===== src/rtl/ddr3_test_pkg.sv =====
// ============================================================================
// Package     : ddr3_test_pkg
// Description : Types and constants shared by the DDR3 read-back checker.
// Revision    : 1.0 - initial release
// ============================================================================
`default_nettype none

package ddr3_test_pkg;

    // Checker sequencing states
    typedef enum logic [1:0] {
        ST_IDLE  = 2'd0,
        ST_ARMED = 2'd1,
        ST_CHECK = 2'd2
    } chk_state_t;

    // Mismatch counter sticks at this value instead of wrapping
    localparam logic [15:0] ERR_CNT_MAX = 16'hFFFF;

endpackage : ddr3_test_pkg

`default_nettype wire


===== src/rtl/check_timeout.sv =====
// ============================================================================
// Module      : check_timeout
// Description : Counts idle cycles between valid read words while checking
//               is active and raises a sticky stall flag once the count
//               reaches TIMEOUT. The counter saturates at TIMEOUT.
// Revision    : 1.0 - initial release
// ============================================================================
`default_nettype none

module check_timeout #(
    parameter logic [23:0] TIMEOUT = 24'd1000000
) (
    input  logic clk,
    input  logic rst,
    input  logic check_en_i,
    input  logic rd_valid_i,
    output logic timeout_o
);

    logic [23:0] idle_cnt_q;
    logic [23:0] idle_cnt_d;
    logic        timeout_q;

    // Next idle count: cleared outside checking or on a valid word, else saturating increment
    always_comb begin
        idle_cnt_d = idle_cnt_q;
        if (!check_en_i || rd_valid_i) begin
            idle_cnt_d = 24'd0;
        end else if (idle_cnt_q != TIMEOUT) begin
            idle_cnt_d = idle_cnt_q + 24'd1;
        end
    end

    // Idle counter register and sticky stall flag
    always_ff @(posedge clk) begin
        if (rst) begin
            idle_cnt_q <= 24'd0;
            timeout_q  <= 1'b0;
        end else begin
            idle_cnt_q <= idle_cnt_d;
            if (check_en_i && !rd_valid_i && (idle_cnt_d == TIMEOUT)) begin
                timeout_q <= 1'b1;
            end
        end
    end

    assign timeout_o = timeout_q;

endmodule : check_timeout

`default_nettype wire


===== src/rtl/testdata_check.sv =====
// ============================================================================
// Module      : testdata_check
// Description : Compares words read back from the DDR3 read FIFO against an
//               incrementing pattern, counting mismatches and completed
//               passes, and flags read-back stalls.
//               Optional macro CHECK_FIRST_ERR_EN builds registers that
//               capture the expected/received values of the first mismatch.
// Revision    : 1.0 - initial release
// ============================================================================
`default_nettype none

module testdata_check
    import ddr3_test_pkg::*;
#(
    parameter int                  DATA_W    = 16,
    parameter logic [DATA_W-1:0]   PAT_START = 16'd0,
    parameter logic [15:0]         PASS_LEN  = 16'd2201,
    parameter logic [23:0]         TIMEOUT   = 24'd1000000
) (
    input  logic              clk,
    input  logic              rst,
    input  logic              calib_done,
    input  logic              rd_valid,
    input  logic [DATA_W-1:0] rd_data,
    output logic              err_flag,
    output logic [15:0]       err_cnt,
    output logic [15:0]       pass_cnt,
    output logic              pass_done,
    output logic              timeout,
    output logic [DATA_W-1:0] first_err_exp,
    output logic [DATA_W-1:0] first_err_got
);

    localparam logic [DATA_W-1:0] EXP_ONE = {{(DATA_W-1){1'b0}}, 1'b1};

    chk_state_t        state_q;
    logic [DATA_W-1:0] exp_q;
    logic [15:0]       word_cnt_q;
    logic [15:0]       err_cnt_q;
    logic [15:0]       pass_cnt_q;
    logic              err_flag_q;
    logic              pass_done_q;

    logic              w_accept;
    logic              w_mismatch;
    logic              w_last;

    // A word is checked only while armed/checking with calibration still held
    assign w_accept   = calib_done && rd_valid && (state_q != ST_IDLE);
    assign w_mismatch = w_accept && (rd_data != exp_q);
    assign w_last     = (word_cnt_q == (PASS_LEN - 16'd1));

    // Sequencer, pattern tracking and result counters
    always_ff @(posedge clk) begin
        if (rst) begin
            state_q     <= ST_IDLE;
            exp_q       <= PAT_START;
            word_cnt_q  <= 16'd0;
            err_cnt_q   <= 16'd0;
            pass_cnt_q  <= 16'd0;
            err_flag_q  <= 1'b0;
            pass_done_q <= 1'b0;
        end else begin
            pass_done_q <= 1'b0;
            case (state_q)
                ST_IDLE: begin
                    if (calib_done) begin
                        state_q <= ST_ARMED;
                    end
                end
                ST_ARMED, ST_CHECK: begin
                    if (!calib_done) begin
                        // Counters, flags and pattern position are kept
                        state_q <= ST_IDLE;
                    end else if (rd_valid) begin
                        state_q <= ST_CHECK;
                        if (w_last) begin
                            word_cnt_q  <= 16'd0;
                            exp_q       <= PAT_START;
                            pass_cnt_q  <= pass_cnt_q + 16'd1;
                            pass_done_q <= 1'b1;
                        end else begin
                            word_cnt_q  <= word_cnt_q + 16'd1;
                            exp_q       <= exp_q + EXP_ONE;
                        end
                        if (w_mismatch) begin
                            err_flag_q <= 1'b1;
                            if (err_cnt_q != ERR_CNT_MAX) begin
                                err_cnt_q <= err_cnt_q + 16'd1;
                            end
                        end
                    end
                end
                default: state_q <= ST_IDLE;
            endcase
        end
    end

    check_timeout #(
        .TIMEOUT (TIMEOUT)
    ) u_check_timeout (
        .clk        (clk),
        .rst        (rst),
        .check_en_i (state_q == ST_CHECK),
        .rd_valid_i (rd_valid),
        .timeout_o  (timeout)
    );

`ifdef CHECK_FIRST_ERR_EN
    logic              first_err_seen_q;
    logic [DATA_W-1:0] first_err_exp_q;
    logic [DATA_W-1:0] first_err_got_q;

    // Capture the first mismatch after reset, then freeze
    always_ff @(posedge clk) begin
        if (rst) begin
            first_err_seen_q <= 1'b0;
            first_err_exp_q  <= '0;
            first_err_got_q  <= '0;
        end else if (w_mismatch && !first_err_seen_q) begin
            first_err_seen_q <= 1'b1;
            first_err_exp_q  <= exp_q;
            first_err_got_q  <= rd_data;
        end
    end

    assign first_err_exp = first_err_exp_q;
    assign first_err_got = first_err_got_q;
`else
    assign first_err_exp = '0;
    assign first_err_got = '0;
`endif

    assign err_flag  = err_flag_q;
    assign err_cnt   = err_cnt_q;
    assign pass_cnt  = pass_cnt_q;
    assign pass_done = pass_done_q;

endmodule : testdata_check

`default_nettype wire


===== config.mk =====
export PLATFORM = ihp-sg13g2
export DESIGN_NAME = testdata_check
export DESIGN_NICKNAME = d
export VERILOG_FILES = /design/src/rtl/ddr3_test_pkg.sv /design/src/rtl/check_timeout.sv /design/src/rtl/testdata_check.sv
export SDC_FILE = /design/constraint.sdc
export NUM_CORES = 1
export LEC_CHECK = 0
export BUFFER_PORTS_ARGS = -buffer_cell sg13g2_buf_4
export CAP_MARGIN = 10
export CORE_ASPECT_RATIO = 1.2
export CORE_MARGIN = 22
export CORE_UTILIZATION = 50
export CTS_CLUSTER_SIZE = 4
export DETAILED_ROUTE_END_ITERATION = 16
export MAX_ROUTING_LAYER = Metal4
export PLACE_DENSITY = 0.71
export REMOVE_ABC_BUFFERS = 1
export SLEW_MARGIN = 20
export SYNTH_ARGS = -nofsm -noshare
export SYNTH_HDL_FRONTEND = slang
export SYNTH_SLANG_ARGS = --single-unit

===== constraint.sdc =====
create_clock -name clk -period 1.91 [get_ports clk]
set_clock_uncertainty 0.1 [all_clocks]
set_input_delay 0.191 -clock clk [delete_from_list [all_inputs] [get_ports clk]]
set_output_delay 0.191 -clock clk [all_outputs]
set_load 0.02 [all_outputs]

* Yosys cells after proc, flatten, opt, wreduce, memory -nomap -nowiden
Cells that the tools add are included. Widths: inputs -> output; s select.
Cells by class: reductions and logical operators 17, mux-type cells 9, bitwise operators 3, equality and inequality tests 9, $add $sub $neg 5
Operator list (number):
- $add 16x1->16 const B | 4
- $mux 24 | 2
- $mux 16 | 2
- $add 24x1->24 const B | 1
- $eq 24x20->1 const B | 1
- $ne 24x20->1 const B | 1
- $eq 16x12->1 const B | 1
- $ne 16x16->1 | 1
- $ne 16x16->1 const B | 1
- $reduce_and 4->1 | 2
- $mux 2 | 3
- $logic_and 1x1->1 | 5
- $reduce_and 5->1 | 1
- $pmux 2 s2 | 1
- $reduce_or 4->1 | 1
- $ne 3x3->1 const B | 1
- $not 1->1 | 3
- $reduce_and 3->1 | 1
- $eq 2x1->1 const B | 1
- $eq 2x2->1 const B | 1
- $logic_not 1->1 | 2
- $logic_not 2->1 | 1
- $ne 2x2->1 const B | 1
- $reduce_and 2->1 | 1
- other kinds (4) | 4
Word-level totals: bits in registers 93, logic and storage cells 52, input port bits 20, output and inout port bits 67

* Logic depth before layout (Yosys ltp)
Gate-level depths: netlist of run 1.
depth in word-level cells 6, depth in mapped cells 9, mapped depth without buffers 6

* Hierarchy
From an unflattened synthesis of run 1, not the netlist that was laid out.
Unflattened totals: cells, all modules 590, area total of the unflattened synthesis 9578.2 um^2
By module, submodules not included:
- testdata_check | cells an instance 452, sequential area each 3331.2 um^2, times used 1, area an instance 7208.6 um^2
- check_timeout | cells an instance 138, sequential area each 1224.7 um^2, times used 1, area an instance 2369.6 um^2

* Worst setup path after synthesis of run 1
No wires, ideal clock.
path kind reg2reg, from register err_cnt_q[2] (netlist: err_cnt[2]), to register err_cnt_q[0] (netlist: err_cnt[0]), required time 1.685 ns, slack 0.379 ns, buffers on the path 2, arrival 1.306 ns, cell stages (with the launch flop) 9, period minus slack after synthesis 1.531 ns, setup time 0.125 ns, path through dfrbpq_1 -> nand4_1 -> nor4_1 -> nand4_1 -> buf_2 -> nand3_1 -> buf_4 -> xnor2_1 -> nor2b_1
On the way: word-level cells in the longest chain between the ends 2
RTL lines:
- from (decl) | line testdata_check.sv:39 | logic [15:0] err_cnt_q;
- from (signal assigned) | line testdata_check.sv:89 | err_cnt_q <= err_cnt_q + 16'd1;
- $ne 16x16->1 | line testdata_check.sv:88 | if (err_cnt_q != ERR_CNT_MAX) begin
- $reduce_and 5->1 (no source line)
No other way between the ends. A chain may end at the register's enable or synchronous reset.

* Worst setup path after layout of run 1
from input port calib_done, to register exp_q[5]
On the way: word-level cells in the longest chain between the ends 1
RTL lines:
- from (decl) | line testdata_check.sv:22 | input logic calib_done,
- $reduce_and 3->1 (no source line)
- to (signal assigned) | line testdata_check.sv:84 | exp_q <= exp_q + EXP_ONE;
- to (decl) | line testdata_check.sv:37 | logic [DATA_W-1:0] exp_q;
No other way between the ends.

==> metrics.yaml, run 1 <==
cells_and_area:
  diodes: 0
  final_cell_mix: "nor2_1, dfrbpq_1, tiehi"
  syn_to_final_growth_pct: 22.6
  drive_above_1_share_pct: 10.1
  finalNetCount: 785
global_routing:
  overflow: 0
  grt_usage_pct: 9.39
  grt_pass1_wl_um: 26300
  grt_pass1_vias: 4185
  grt_antenna_before_repair: 0
  grt_max_degree: 17
job:
  drv_cap: 0
die:
  n_tap_cell: 0
  coreArea_um2: 18500
  fp.dieW_um: 170
  die_h_um: 195
  row_count: 39
  dieArea_um2: 33200
  ios: 87
  start_util_pct: 51.5
status:
  status: "complete, but fails checks"
  failed_checks: "max-fanout violations"
drt:
  drcViolationCount: 0
  antenna_left: 0
  wl_metal4_um: 590
  wl_metal3_um: 6880
  drt_iter0_drc: 269
  vias_per_cell: 5.56
  drt_wl_total_um: 16600
  vias: 4258
  dr.pass1.iters: 4
  drt-wirelength-per-cell_um: 21.7
  drt-metal2-wl_um: 9130
timing:
  relSlewSlack_pct: 84.1
  period_share_pct: 87.9
  slew_viol_final: 0
  rsz0062_at_grt: "false"
  setup_tns_ns: 0
  min_period_ns: 1.68
  setup_violations: 0
  worst_pin_slew_ns: 0.399
  hold_viol_final: 0
  hold_ws_ns: 0.0593
  drv_fanout: 1
  timing.fmax_ghz: 0.596
synth:
  syn-instance-count: 608
  synth_seq_cells: 93
  postSynthAreaPerCell_um2: 15.7
  netlist_area_um2: 9540
  yosysUniqueCellTypes: 31
  synthFlopType: "dfrbpq_1"
  yosysWarnings: 1
  yosysSeqAreaShare_pct: 47.7
min_path:
  min-delay-start: "rd_valid"
  hold_path_class: "in -> reg"
  min_to: "state_q[0]$_SDFFE_PP0P_"
  hold_depth: 3
worst_setup_path:
  rr_startpoint: "err_cnt[0]$_SDFFE_PP0P_"
  crit_fanout: 8
  critPathLaunchType: "input pin"
  reg2reg_slack_ns: 0.25
  crit_type: "in -> reg"
  cp-end-kind: "register"
  worstPathArrival_ns: 1.74
  worstSetupStartpoint: "calib_done"
  crit_required_ns: 1.97
  r2r_end: "err_cnt[11]$_SDFFE_PP0P_"
  reg2reg_depth: 5
pwr:
  p_leak_nw: 491
  power.ir.vdd_worst_v: 0.00631
  power_density_nw_per_um2: 395
clocking:
  clk_latency_ns: 0.30
  cts.repair.resized: 0
  clock-sinks: 93
  cts_made_buffers: 17
  postCtsSetupBuffers: 0
  clk_path_buf_depth: 2
  cts_tree: "built"
  path_clk_slew_ns: 0.03
  htreeDepth: 4
  root_buffer: "buf_8"
place:
  place_congestion: 0.662
  io_buffers: 54
  hpwlAfterDp_um: 13400
[what timing repair did]
| item | CTS | global route |
|---|---|---|
| endpoints found under the setup margin | 0 | 0 |
| hold endpoints to repair | 7 | 0 |
| hold buffers | 2 | 0 |
[critical path, stage by stage]
cell and delay (ns):
dlygate4sd3_1 0.36, buf_4 0.10, nand2_1 0.08, nor2_1 0.24, buf_4 0.20, buf_2 0.13, nand4_1 0.18, nor2_1 0.11
xnor2_1 0.11, nor2_1 0.04
[sequential cells by signal (all words and copies together) (netlist names)]
register / count
pass_cnt: 16
state_q: 2
err_flag: 1
err_cnt: 16
u_check_timeout.timeout_o: 1
exp_q: 16
word_cnt_q: 16
pass_done: 1
u_check_timeout.idle_cnt_q: 24
[area by class of cell]
class,count,area [um^2]
fill,948,6840
sequential,93,4560
multi-input combinational,417,4290
timing repair buffer,85,1040
tie,125,907
clock buffer,17,749
inverter,26,142
clock inverter,3,16.3
[cell usage after synthesis (9+ instances only)]
| library cell | number | area (um^2) |
|---|---|---|
| nor2_1 | 93 | 675 |
| dfrbpq_1 | 93 | 4560 |
| and4_1 | 12 | 174 |
| o21ai_1 | 22 | 200 |
| xor2_1 | 44 | 639 |
| nand3_1 | 26 | 236 |
| buf_1 | 61 | 443 |
| a21oi_1 | 27 | 245 |
| xnor2_1 | 34 | 494 |
| nand4_1 | 34 | 370 |
| inv_1 | 26 | 142 |
| nand2b_1 | 10 | 90.7 |
| nand2_1 | 30 | 218 |
| nor2b_1 | 19 | 172 |
| nor4_1 | 9 | 98.0 |
| and2_1 | 11 | 99.8 |
| nor3_1 | 13 | 118 |
[power by group]
group	internal (W)	switching [W]
registers	0.00264	0.00000444
logic	0.0000408	0.0000899
clock network	0.00126	0.000579
total	0.00394	0.000674
[cell families after synthesis]
| kind of cell | share of synthesized area (%) |
|---|---|
| AND/OR/NAND/NOR | 26.5 |
| buffers and inverters | 7.19 |
| flip-flops | 47.7 |
| XOR/XNOR | 11.9 |
| AO/OA/AOI/OAI | 5.26 |
| multiplexers | 1.33 |
| other | 0.152 |
[routing by layer]
metal / track usage (%) / vias to the layer above / part of all wire (%)
Metal5: - / - / 0
Metal3: 9.95 / 121 / 41
Metal1: - / 2267 / -
Metal2: 18.0 / 1870 / 55
Metal4: 0.0533 / 0 / 3.6
[through the flow]
stage	util (%)	total power (W)	cell area [um^2]	std cells	setup WS [ns]
detailed placement	58.8	0.00279	10900	744	0.265
CTS	63.1	0.00464	11700	766	0.234
finish	63.1	0.00462	11700	766	0.232
global placement	58.8	0.00279	10900	744	0.296
floorplan	-	0.00274	9890	661	0.199
global route	63.1	0.00474	11700	766	0.0655
[worst max-delay path by stage]
stage / to / slack [ns] / depth (start not counted)
3_3_place_gp: err_cnt[11]$_SDFFE_PP0P_ / 0.30 / 5
5_1_grt: err_cnt[11]$_SDFFE_PP0P_ / 0.07 / 5
6_report: exp_q[5]$_SDFFE_PP0P_ / 0.23 / 10
2_1_floorplan: err_cnt[5]$_SDFFE_PP0P_ / 0.20 / 5
4_1_cts: err_cnt[11]$_SDFFE_PP0P_ / 0.23 / 5
3_5_place_dp: err_cnt[11]$_SDFFE_PP0P_ / 0.26 / 5
Power figures use the tool's default switching activity.
==> run 2: changes to the inputs <==
ABC_AREA = 1   (was unset)
==> run 2 against run 1 <==
Compared with the run above: the flow finishes with violations (max-fanout violations, negative setup slack); worst hold slack improved by 0.050 ns; final area rose by 3.2%; combinational power rose by 5%; first-iteration DRC count fell by 12%; sequential cell count did not move; die area fell by 3.6%; clock power barely moved; critical endpoint is now u_check_timeout.timeout_o$_SDFFE_PP0P_; highest routed layer unchanged.
==> metrics.yaml, run 2 <==
status:
  status: "complete, but fails checks"
  failed_checks: "max-fanout violations, negative setup slack"
die:
  dieArea_um2: 32000
  start_util_pct: 51.5
  fp.dieW_um: 167
  die_h_um: 192
  ios: 87
  row_count: 38
  coreArea_um2: 17700
  n_tap_cell: 0
timing:
  setup_violations: 1
  drv_fanout: 1
  postLayoutSetupSlackWorst_ns: -0.0359
  setup_tns_ns: -0.0359
  timing.fmax_ghz: 0.514
  slew_viol_final: 0
  period_share_pct: 102
  worst_pin_slew_ns: 0.372
  hold_viol_final: 0
  min_period_ns: 1.95
  hold_ws_ns: 0.109
  relSlewSlack_pct: 85.1
  rsz0062_at_grt: "true"
job:
  drv_cap: 0
clocking:
  root_buffer: "buf_8"
  clk_path_buf_depth: 2
  htreeDepth: 4
  path_clk_slew_ns: 0.03
  clk_latency_ns: 0.30
  cts_made_buffers: 17
  clock-sinks: 93
  cts_tree: "built"
cells_and_area:
  layout_commonest_cell: "tiehi"
  regMostFlops: "u_check_timeout.idle_cnt_q"
  finalNetCount: 886
  filler_cell_count: 897
  diodes: 0
  final_cell_mix: "tiehi, nor2_1, dfrbpq_1"
  syn_to_final_growth_pct: 32.8
  drive_above_1_share_pct: 18.0
  largest_reg_flops: 24
pwr:
  p_leak_nw: 412
  finalPower_w: 0.00462
  power.ir.vdd_worst_v: 0.00845
  power_density_nw_per_um2: 382
place:
  io_buffers: 54
  place_congestion: 0.704
  hpwlAfterDp_um: 13400
worst_setup_path:
  crit_fanout: 3
  critPathLaunchType: "register"
  crit_required_ns: 1.98
  cp-end-kind: "register"
  worstPathArrival_ns: 2.01
  crit_slowest_cell: "dfrbpq_2"
  cp_cell_sequence: "nand2_2 > nor3_2 > nand4_1 > nor3_2 > buf_2 > nand3_1 > nor2b_1 > nand2_2 > buf_1 > nand3_1 > nand3_1 > nor2_1 > nand2_1 > nor2_2 > nand2_2 > nor2b_2 > nand2_2 > a21oi_2"
  max_stage_delay_ns: 0.19
  crit_type: "reg -> reg"
  crit_top_cell: "nand2_2"
global_routing:
  overflow: 0
  use_metal4_pct: 0
  grt_pass1_vias: 4497
  busiest_layer: "Metal2"
  use_metal3_pct: 10.5
  grt_pass1_wl_um: 27200
  grt_antenna_before_repair: 0
  grt_usage_pct: 10.1
  grtUsagemetal2_pct: 19.8
  grt_max_degree: 17
synth:
  yosysWarnings: 1
  yosysMostFrequentCell: "nor2_1"
  syn-instance-count: 634
  synthFlopType: "dfrbpq_1"
  postSynthAreaPerCell_um2: 14.3
  synth.top_cell.area_share_pct: 50.1
  synth_seq_cells: 93
  synth_common_cells: "nor2_1, dfrbpq_1, inv_1, nand2_1, nor3_1"
  yosysTopAreaCell: "dfrbpq_1"
  yosysUniqueCellTypes: 29
  yosysSeqAreaShare_pct: 50.1
  netlist_area_um2: 9090
  yosys-top-cells-area: "dfrbpq_1, nor2_1, nand2_1, nor3_1, inv_1"
drt:
  drcViolationCount: 0
  antenna_left: 0
  wl_metal3_um: 6660
  drt-metal2-wl_um: 10200
  drt-wirelength-per-cell_um: 19.9
  wl_metal4_um: 365
  dr.pass1.iters: 4
  drt_wl_total_um: 17200
  vias_per_cell: 5.14
  drt_iter0_drc: 237
  vias: 4454
min_path:
  hold_path_class: "in -> reg"
## run 2: metrics by stage
step	cell area, um^2	setup slack [ns]	std cells	util (%)
after global placement	10800	-0.0108	814	61.2
after floorplan	9640	-0.0607	710	-
after detailed placement	10800	-0.120	814	61.2
after CTS	11800	-0.0342	852	66.7
after global routing	12100	-0.199	867	68.4
final	12100	-0.0359	867	68.4
## run 2: worst max-delay path, delay by kind of cell, from the launching register on
kind	cells	cell delay (ns)
AO/OA/AOI/OAI	1	0.05
buffers and inverters	2	0.19
flip-flops	1	0.19
AND/OR/NAND/NOR	15	1.26
## run 2: path summary, 6_finish.rpt
| check | from | to | slack, ns | cells after the start |
|---|---|---|---|---|
| hold / removal | rst | u_check_timeout.idle_cnt_q[11]$_SDFF_PP0_ | 0.11 | 3 |
| setup / recovery | u_check_timeout.idle_cnt_q[0]$_SDFF_PP0_ | u_check_timeout.timeout_o$_SDFFE_PP0P_ | -0.04 | 18 |
| hold reg to reg | word_cnt_q[15]$_SDFFE_PP0P_ | word_cnt_q[15]$_SDFFE_PP0P_ | 0.18 | 1 |
| setup reg to reg | u_check_timeout.idle_cnt_q[0]$_SDFF_PP0_ | u_check_timeout.timeout_o$_SDFFE_PP0P_ | -0.04 | 18 |
## run 2: kinds of logic after synthesis
kind of cell	count (synthesis)	share of synthesized area [%]
and+or+nand+nor	341	31.9
buffers and inverters	126	8.52
DFF	93	50.1
AOI/OAI and AO/OA	46	5.15
xor gates and xnor gates	26	4.15
other	2	0.160
## run 2: power breakdown
group / total, W / switching, W / internal [W]
clock: 0.00183 / 0.000575 / 0.00126
combinational: 0.000138 / 0.0000959 / 0.0000423
sequential: 0.00265 / 0.00000260 / 0.00264
total: 0.00462 / 0.000673 / 0.00394
## run 2: layout make-up
cell class / instances / area, um^2 / share of cell area, %
timing repair buffer: 137 / 1440 / 11.9
clock inverter: 3 / 16.3 / 0.135
tie: 125 / 907 / 7.51
inverter: 79 / 454 / 3.76
sequential: 93 / 4560 / 37.8
clock buffer: 17 / 749 / 6.21
multi-input combinational: 413 / 3940 / 32.7
## run 2: per-layer routing
layer	vias to the layer above	part of all wire [%]
Metal1	2440	-
Metal4	0	2.1
Metal5	-	0
Metal2	1944	59
Metal3	70	39
## run 2: what timing repair did
action,in CTS,in global routing
endpoints found under the setup margin,4,27
pin swaps,7,21
hold buffers,3,0
setup buffers,15,17
resized for setup,15,52
endpoints found under the hold margin,2,0
==> run 3: changes to the inputs <==
--- a/config.mk
+++ b/config.mk
@@ -12,4 +12,5 @@
 export CORE_MARGIN = 22
 export CORE_UTILIZATION = 50
+export CTS_BUF_LIST = sg13g2_buf_4 sg13g2_buf_8
 export CTS_CLUSTER_SIZE = 4
 export DETAILED_ROUTE_END_ITERATION = 16
==> constraint.sdc (replaced) <==
create_clock -name clk -period 1.91 [get_ports clk]
set_clock_uncertainty 0.1 [all_clocks]
set_input_delay 0.382 -clock clk [delete_from_list [all_inputs] [get_ports clk]]
set_output_delay 0.382 -clock clk [all_outputs]
set_load 0.02 [all_outputs]
==> run 3 against run 2 <==
Compared with the run above: the run ends with max-fanout violations unresolved; worst setup slack improved by 0.037 ns; final area decreased by 2.9%; sequential share of layout area increased by 1.2 points; critical path depth decreased by 4.
==> metrics.yaml, run 3 (synthesis gave the netlist of run 2 again) <==
pwr:
  p_comb_share_pct: 3.3
  p_leak_nw: 418
  p_sw_share_pct: 14.6
  power.ir.vdd_worst_v: 0.00666
  netSwitchingPower_w: 0.000570
  sequentialPowerShare_pct: 67.8
  power_frac_clock_pct: 28.9
  cell_internal_pwr_w: 0.00333
  power_density_nw_per_um2: 333
timing:
  period_share_pct: 100
  timing.fmax_ghz: 0.524
  drv_fanout: 1
  setup_tns_ns: 0
  relSlewSlack_pct: 87.6
  hold_viol_final: 0
  min_period_ns: 1.91
  worst_pin_slew_ns: 0.310
  hold_ws_ns: 0.202
  rsz0062_at_grt: "true"
  setup_violations: 0
  slew_viol_final: 0
clocking:
  cts_made_buffers: 17
  clk_path_buf_depth: 2
  path_clk_slew_ns: 0.03
  cts_tree: "built"
  htreeDepth: 4
  root_buffer: "buf_8"
  clk_latency_ns: 0.23
  clock-sinks: 93
worst_setup_path:
  max_stage_delay_ns: 0.19
  crit_slowest_cell: "dfrbpq_2"
  critPathTopFamily: "simple AND/OR/NAND/NOR gates"
  reg2reg_depth: 14
  cp-end-kind: "register"
  crit_fanout: 3
  critPathLaunchType: "register"
  crit_type: "reg -> reg"
  crit_top_cell: "nor3_2"
  worstPathArrival_ns: 1.92
  reg2reg_slack_ns: 0.0007
  cp.depth: 14
  crit_required_ns: 1.92
  worst-path-buf-inv: 1
  cp_cell_sequence: "inv_2 > nand4_1 > nor3_1 > nand3_1 > nand2b_2 > nor3_2 > nand2_2 > nor3_2 > nand2_2 > nor3_2 > nand2_2 > nor4_2 > and2_1 > nor3_2"
cells_and_area:
  diodes: 0
  final_cell_mix: "nor2_1, tiehi, dfrbpq_1, buf_1, inv_1"
  largest_reg_flops: 24
  drive_above_1_share_pct: 15.7
  regMostFlops: "u_check_timeout.idle_cnt_q"
  layout_commonest_cell: "nor2_1"
  final_cells: 881
  syn_to_final_growth_pct: 28.9
  finalNetCount: 900
drt:
  drcViolationCount: 0
  drt-wirelength-per-cell_um: 19.4
  antenna_left: 0
  drt_iter0_drc: 278
  vias: 4515
  vias_per_cell: 5.12
  drt_wl_total_um: 17100
  dr.pass1.iters: 4
global_routing:
  grt_pass1_vias: 4544
  grt_antenna_before_repair: 0
  grt_usage_pct: 10.2
  grt_max_degree: 17
  grt_pass1_wl_um: 27700
  overflow: 0
place:
  place_congestion: 0.707
  post-place-cells: 840
  io_buffers: 54
  hpwlAfterDp_um: 13700
status:
  status: "complete, but fails checks"
  failed_checks: "max-fanout violations"
die:
  start_util_pct: 51.5
  n_tap_cell: 0
  ios: 87
  row_count: 38
  fp.dieW_um: 167
  dieArea_um2: 32000
  die_h_um: 192
  coreArea_um2: 17700
min_path:
  hold_path_class: "reg -> reg"
  hold_depth: 2
job:
  drv_cap: 0
-- run 3: cell types whose count changed in the layout (fill, tap and decap cells not counted), moves of 4 or more --
cell	before	now
nor2_1	91	100
buf_16	16	0
buf_1	72	87
inv_2	13	9
nand2_2	16	10
nand2_1	61	67
buf_8	2	17
nor2_2	21	12
inv_1	69	73
-- run 3: tightest hold or removal path, cell delays in order, from the launching register on --
cell	delay, ns
dfrbpq_1	0.18
inv_1	0.03
a21oi_1	0.05
-- run 3: power groups by stage --
stage          combinational (W)  clock (W)  sequential (W)
6_report                0.000130    0.00113         0.00264
5_1_grt                 0.000147    0.00123         0.00264
4_1_cts                 0.000122    0.00117         0.00264
3_5_place_dp            0.000122          0         0.00267
3_3_place_gp            0.000121          0         0.00267
2_1_floorplan          0.0000667          0         0.00267
-- run 3: path summary, 6_finish.rpt --
| path | endpoint | start |
|---|---|---|
| setup / recovery | pass_cnt[12]$_SDFFE_PP0P_ | word_cnt_q[5]$_SDFFE_PP0P_ |
| hold / removal | err_flag$_SDFFE_PP0P_ | err_flag$_SDFFE_PP0P_ |
| setup reg to reg | pass_cnt[12]$_SDFFE_PP0P_ | word_cnt_q[5]$_SDFFE_PP0P_ |
| hold reg to reg | err_flag$_SDFFE_PP0P_ | err_flag$_SDFFE_PP0P_ |
-- run 3: metrics by stage --
| stage | worst slack, ns | area [um^2] | utilization (%) | total power, W |
|---|---|---|---|---|
| 6_report | 0.000718 | 11700 | 66.4 | 0.00390 |
| 3_5_place_dp | -0.110 | 11000 | 62.3 | 0.00279 |
| 4_1_cts | 0.0171 | 11400 | 64.8 | 0.00393 |
| 3_3_place_gp | -0.0509 | 11000 | 62.3 | 0.00279 |
| 5_1_grt | -0.128 | 11700 | 66.4 | 0.00402 |
| 2_1_floorplan | -0.252 | 9640 | - | 0.00274 |
-- run 3: timing repair --
action	in CTS	in global routing
hold buffers	0	0
gates resized for setup	2	44
endpoints found under the hold margin	0	0
pin swaps	0	22
setup buffers	1	20
setup endpoints to repair	2	22
-- run 3: area by class of cell --
cell class	count	area (um^2)
fillers	927	5930
flip-flops and latches	93	4570
multi-input cells	413	3870
repair buffers	151	1510
tie cells	125	907
inverters	79	446
clock buffers	17	401
clock inverters	3	16.3
-- run 3: layer usage --
| metal | routed length [um] | part of all wire (%) | GRT usage [%] | vias up |
|---|---|---|---|---|
| Metal5 | 0 | 0 | - | - |
| Metal4 | 308 | 1.8 | 0 | 0 |
| Metal3 | 6680 | 39 | 10.6 | 84 |
| Metal2 | 10100 | 59 | 20.0 | 1960 |
| Metal1 | - | - | - | 2471 |
